<file path="config.mk">
export PLATFORM = asap7
export DESIGN_NAME = mdu_ctrl
export DESIGN_NICKNAME = d
export VERILOG_FILES = /design/src/rtl/mdu_ctrl.sv
export SDC_FILE = /design/constraint.sdc
export NUM_CORES = 2
export LEC_CHECK = 0
export BUFFER_PORTS_ARGS = -buffer_cell BUFx2_ASAP7_75t_R
export CORE_MARGIN = 2
export CORE_UTILIZATION = 59
export CORNER = TC
export CTS_BUF_LIST = BUFx4_ASAP7_75t_R
export DETAILED_ROUTE_END_ITERATION = 16
export GPL_TIMING_DRIVEN = 1
export PLACE_DENSITY = 0.89
export SLEW_MARGIN = 10
export SYNTH_ARGS = -nofsm -noshare
export SYNTH_HDL_FRONTEND = slang
export SYNTH_SLANG_ARGS = --single-unit
</file>
<file path="constraint.sdc">
# times in ps, capacitances in fF
create_clock -name clk -period 1742 [get_ports clk]
set_input_delay 348.4 -clock clk [delete_from_list [all_inputs] [get_ports clk]]
set_output_delay 348.4 -clock clk [all_outputs]
set_load 1 [all_outputs]
</file>
<file path="src/rtl/mdu_ctrl.sv">
// mdu_ctrl: multiply/divide unit controller with HI/LO registers; define MDU_DIV_EN to add div/divu
module mdu_ctrl #(
  parameter int MULT_CYC = 5,
  parameter int DIV_CYC  = 10
) (
  input  logic        clk,
  input  logic        reset,
  input  logic [31:0] ins_D,
  input  logic [31:0] ins_E,
  input  logic [31:0] rs_E,
  input  logic [31:0] rt_E,
  output logic        start,
  output logic        busy,
  output logic        stall_md,
  output logic [31:0] hi,
  output logic [31:0] lo
);
  typedef enum logic {IDLE, BUSY} state_t;
  localparam logic [3:0] MC = 4'(MULT_CYC - 1);
  localparam logic [3:0] DC = 4'(DIV_CYC - 1);
  state_t      state;
  logic [3:0]  cnt;
  logic [31:0] res_hi, res_lo, nxt_hi, nxt_lo;
  logic [63:0] a64, b64, prod;
  logic        e_r, e_mult, e_multu, e_div, e_divu, e_mthi, e_mtlo, d_md;
  logic        unused_bits;
  assign unused_bits = ^{ins_E[25:6], ins_D[25:6]};
  assign e_r     = ins_E[31:26] == 6'd0;
  assign e_mult  = e_r && ins_E[5:0] == 6'h18;
  assign e_multu = e_r && ins_E[5:0] == 6'h19;
  assign e_mthi  = e_r && ins_E[5:0] == 6'h11;
  assign e_mtlo  = e_r && ins_E[5:0] == 6'h13;
  assign a64  = {{32{e_mult & rs_E[31]}}, rs_E};
  assign b64  = {{32{e_mult & rt_E[31]}}, rt_E};
  assign prod = a64 * b64;
`ifdef MDU_DIV_EN
  logic [31:0] dvs, qs, rms, qu, ru;
  assign e_div  = e_r && ins_E[5:0] == 6'h1a;
  assign e_divu = e_r && ins_E[5:0] == 6'h1b;
  assign d_md   = ins_D[31:26] == 6'd0 && (ins_D[5:2] == 4'b0110 || ins_D[5:2] == 4'b0100);
  assign dvs    = rt_E == 32'd0 ? 32'd1 : rt_E;
  assign qs     = $signed(rs_E) / $signed(dvs);
  assign rms    = $signed(rs_E) % $signed(dvs);
  assign qu     = rs_E / dvs;
  assign ru     = rs_E % dvs;
  assign nxt_hi = (e_div | e_divu) ? (rt_E == 32'd0 ? hi : e_div ? rms : ru) : prod[63:32];
  assign nxt_lo = (e_div | e_divu) ? (rt_E == 32'd0 ? lo : e_div ? qs : qu) : prod[31:0];
`else
  assign e_div  = 1'b0;
  assign e_divu = 1'b0;
  assign d_md   = ins_D[31:26] == 6'd0 && (ins_D[5:1] == 5'b01100 || ins_D[5:2] == 4'b0100);
  assign nxt_hi = prod[63:32];
  assign nxt_lo = prod[31:0];
`endif
  assign start    = state == IDLE && (e_mult | e_multu | e_div | e_divu);
  assign busy     = state == BUSY;
  assign stall_md = d_md && (start | busy);
  // FSM: capture result on start, count down, commit to HI/LO when cnt hits zero
  always_ff @(posedge clk) begin
    if (reset) begin
      state  <= IDLE;
      cnt    <= '0;
      res_hi <= '0;
      res_lo <= '0;
      hi     <= '0;
      lo     <= '0;
    end else if (state == IDLE) begin
      if (start) begin
        state  <= BUSY;
        cnt    <= (e_mult | e_multu) ? MC : DC;
        res_hi <= nxt_hi;
        res_lo <= nxt_lo;
      end else begin
        if (e_mthi) hi <= rs_E;
        if (e_mtlo) lo <= rs_E;
      end
    end else if (cnt == 4'd0) begin
      state <= IDLE;
      hi    <= res_hi;
      lo    <= res_lo;
    end else cnt <= cnt - 4'd1;
  end
endmodule

</file>
==> reports/metrics.yaml <==
yosys:
  synth_compound_area_share_pct: 8.35
  synth_top_cells_by_area: "FAx1 32%, AND2x2 14%, INVx1 12%, XNOR2x2 6.6%, DFFHQNx1 6.0%"
  syn_avg_cell_area_um2: 0.107
  yosys.area.top_type: "FAx1"
  synthCells: 5997
  ys.flop_type: "DFFHQNx1"
  synth_top_area_share_pct: 31.9
  ys_seq_area_share_pct: 6.03
  yosysUniqueCellTypes: 44
  ys_ff_latch: 133
  async_flop_share_pct: 0
  synth_comb_area_leader: "adder cells"
  syn_area_um2: 643
  synth_simple_gate_area_share_pct: 22.8
  synth_fa_ha_area_share_pct: 35.0
  synth_nets: 7132
  synthXorXnorAreaFrac_pct: 11.8
  ys_warn_count: 1
timing:
  rsz0062_at_grt: "no"
  tightestPinTransition_ps: 261
  relSlewSlack_pct: 18.5
  min_period_ps: 1690
  period_share_pct: 97.0
  maxSlewViolCount: 0
  clock-skew-final_ps: 5.90
  fmax_ghz: 0.592
  worst_hold_slack_ps: 51.4
  hold_violations: 0
  setup_violations: 0
drt:
  viasPerCell: 7.27
  antenna_left: 0
  first_iter_violations: 1205
  route.vias.total: 45100
  wl_um: 14900
  dr.pass1.iters: 8
  route.detailed.drc: 0
  post_drt_wl_per_cell_um: 2.40
setup_path:
  required_ps: 1802
  r2r_end: "res_hi[28]"
  cp-start-kind: "input port"
  critPathTopFamily: "adder cells"
  endpoint_kind: "flop"
  cpMostUsedCell: "XNOR2x2"
  crit_type: "input port to flop"
  slowest_delay_ps: 192
  r2r_cells: 8
  path_max_fanout: 12
  timing.rr.start: "busy"
  reg2reg_slack_ps: 1233
  cp_num_buf_inv: 3
  cp.arrival_ps: 1750
  worst_path_max_delay_cell: "FAx1"
clock_network:
  post_cts_resized: 0
  clockRootBuffer: "BUFx4"
  clock_latency_ps: 78
  clkTransAtPathRegs_ps: 27
  post-cts-setup-buffer-count: 0
  cts_sinks: 133
  h-tree-depth: 4
  cts_max_path_buffers: 2
  tritoncts: "done"
  cts_hold_buf: 0
  cts_made_buffers: 17
placed_design:
  io_buffers: 155
  dp_hpwl_um: 12300
  gp_congestion: 0.641
outcome:
  outcome: "finished clean"
floorplanning:
  dieArea_um2: 1370
  die_width_um: 37.0
  start_util_pct: 59.8
  io_pins: 197
  fp.dieH_um: 37.0
  rows: 121
  core_um2: 1080
min_path:
  hold_class: "flop to flop"
  hp-start: "res_lo[22]"
  hold_depth: 1
  min_to: "res_lo[22]"
global_routing:
  use_m4_pct: 4.84
  grt_overflow: 0
  top_usage_layer: "M3"
  grt_use_m3_pct: 29.0
  grtUsagem2_pct: 28.1
  grt_max_degree: 57
  grt_pass1_vias: 45100
  track_usage_pct: 13.3
  grt_pass1_wl_um: 23500
finish:
  fillerInstances: 4574
  fin_nets: 7025
  diodes: 0
  final_common_cell: "INVx1"
  final_cell_mix: "1793 x INVx1, 1019 x AND2x2, 1005 x FAx1"
  drive_gt1_share_pct: 36.0
  syn2layout_area_growth_pct: 0.653
job:
  drv_cap: 0
-- worst max-delay path by stage --
stage	start	to	slack, ps	depth (start not counted)
finish	ins_E[31]	res_hi[31]	52	31
global route	ins_E[31]	res_hi[31]	23	31
CTS	ins_E[31]	res_hi[31]	68	31
detailed placement	ins_E[31]	res_hi[31]	-8	31
global placement	ins_E[31]	res_hi[31]	15	31
floorplan	ins_E[31]	res_hi[31]	0.5	35
-- sequential cells by signal, indices dropped and copies added (netlist names) --
signal	count
hi	32
lo	32
res_hi	32
res_lo	32
cnt	4
busy	1
-- synth_stat cells, drive strengths merged, types with 4 or more instances --
cell and count:
OR2 69, NAND2 284, BUF 328, OAI22 16
FA 1005, AND4 10, OR5 4, AND3 64
AOI21 31, DFFHQN 133, NAND3 4, INV 1796
AND2 1021, AND5 7, OA211 115, XNOR2 276
OA21 59, OR3 56, AO221 5, MAJ 150
AOI211 65, NOR2 136, XOR2 198, AOI22 5
OAI21 52, AO21 88, OR4 8
-- metrics by stage --
stage	TNS [ps]	instance area (um2)	utilization, %	std cells	setup slack [ps]
3_5_place_dp	-8.39	643	59.8	6174	-8.39
3_3_place_gp	0	643	59.8	6174	15.1
2_1_floorplan	0	643	-	5997	0.462
6_report	0	647	60.2	6206	52.1
4_1_cts	0	647	60.2	6206	67.9
5_1_grt	0	647	60.2	6206	23.2
-- layout make-up --
class	count	area, um2	share of cell area (%)
Clock buffer	17	1.74	0.268
Sequential cell	133	38.8	6.00
Timing Repair Buffer	202	15.5	2.40
Tap cell	303	8.84	1.36
Clock inverter	15	2.14	0.331
Inverter	1796	78.6	12.1
Multi-Input combinational cell	3740	502	77.5
-- kinds of logic after synthesis --
family	count (synthesis)
buf+inv	2124
simple gates	1664
fa+ha+maj	1155
xor+xnor	474
compound gates	447
flops	133
-- layer usage --
metal | wire length [um] | vias up
M6 | 25 | 0
M1 | - | 14700
M5 | 614 | 20
M2 | 3620 | 25500
M4 | 2980 | 437
M7 | 0 | -
M3 | 7660 | 4532
Power is left out: the tool's default activity adds up to more than one toggle a clock period on the data nets, which glitch-free logic cannot reach.
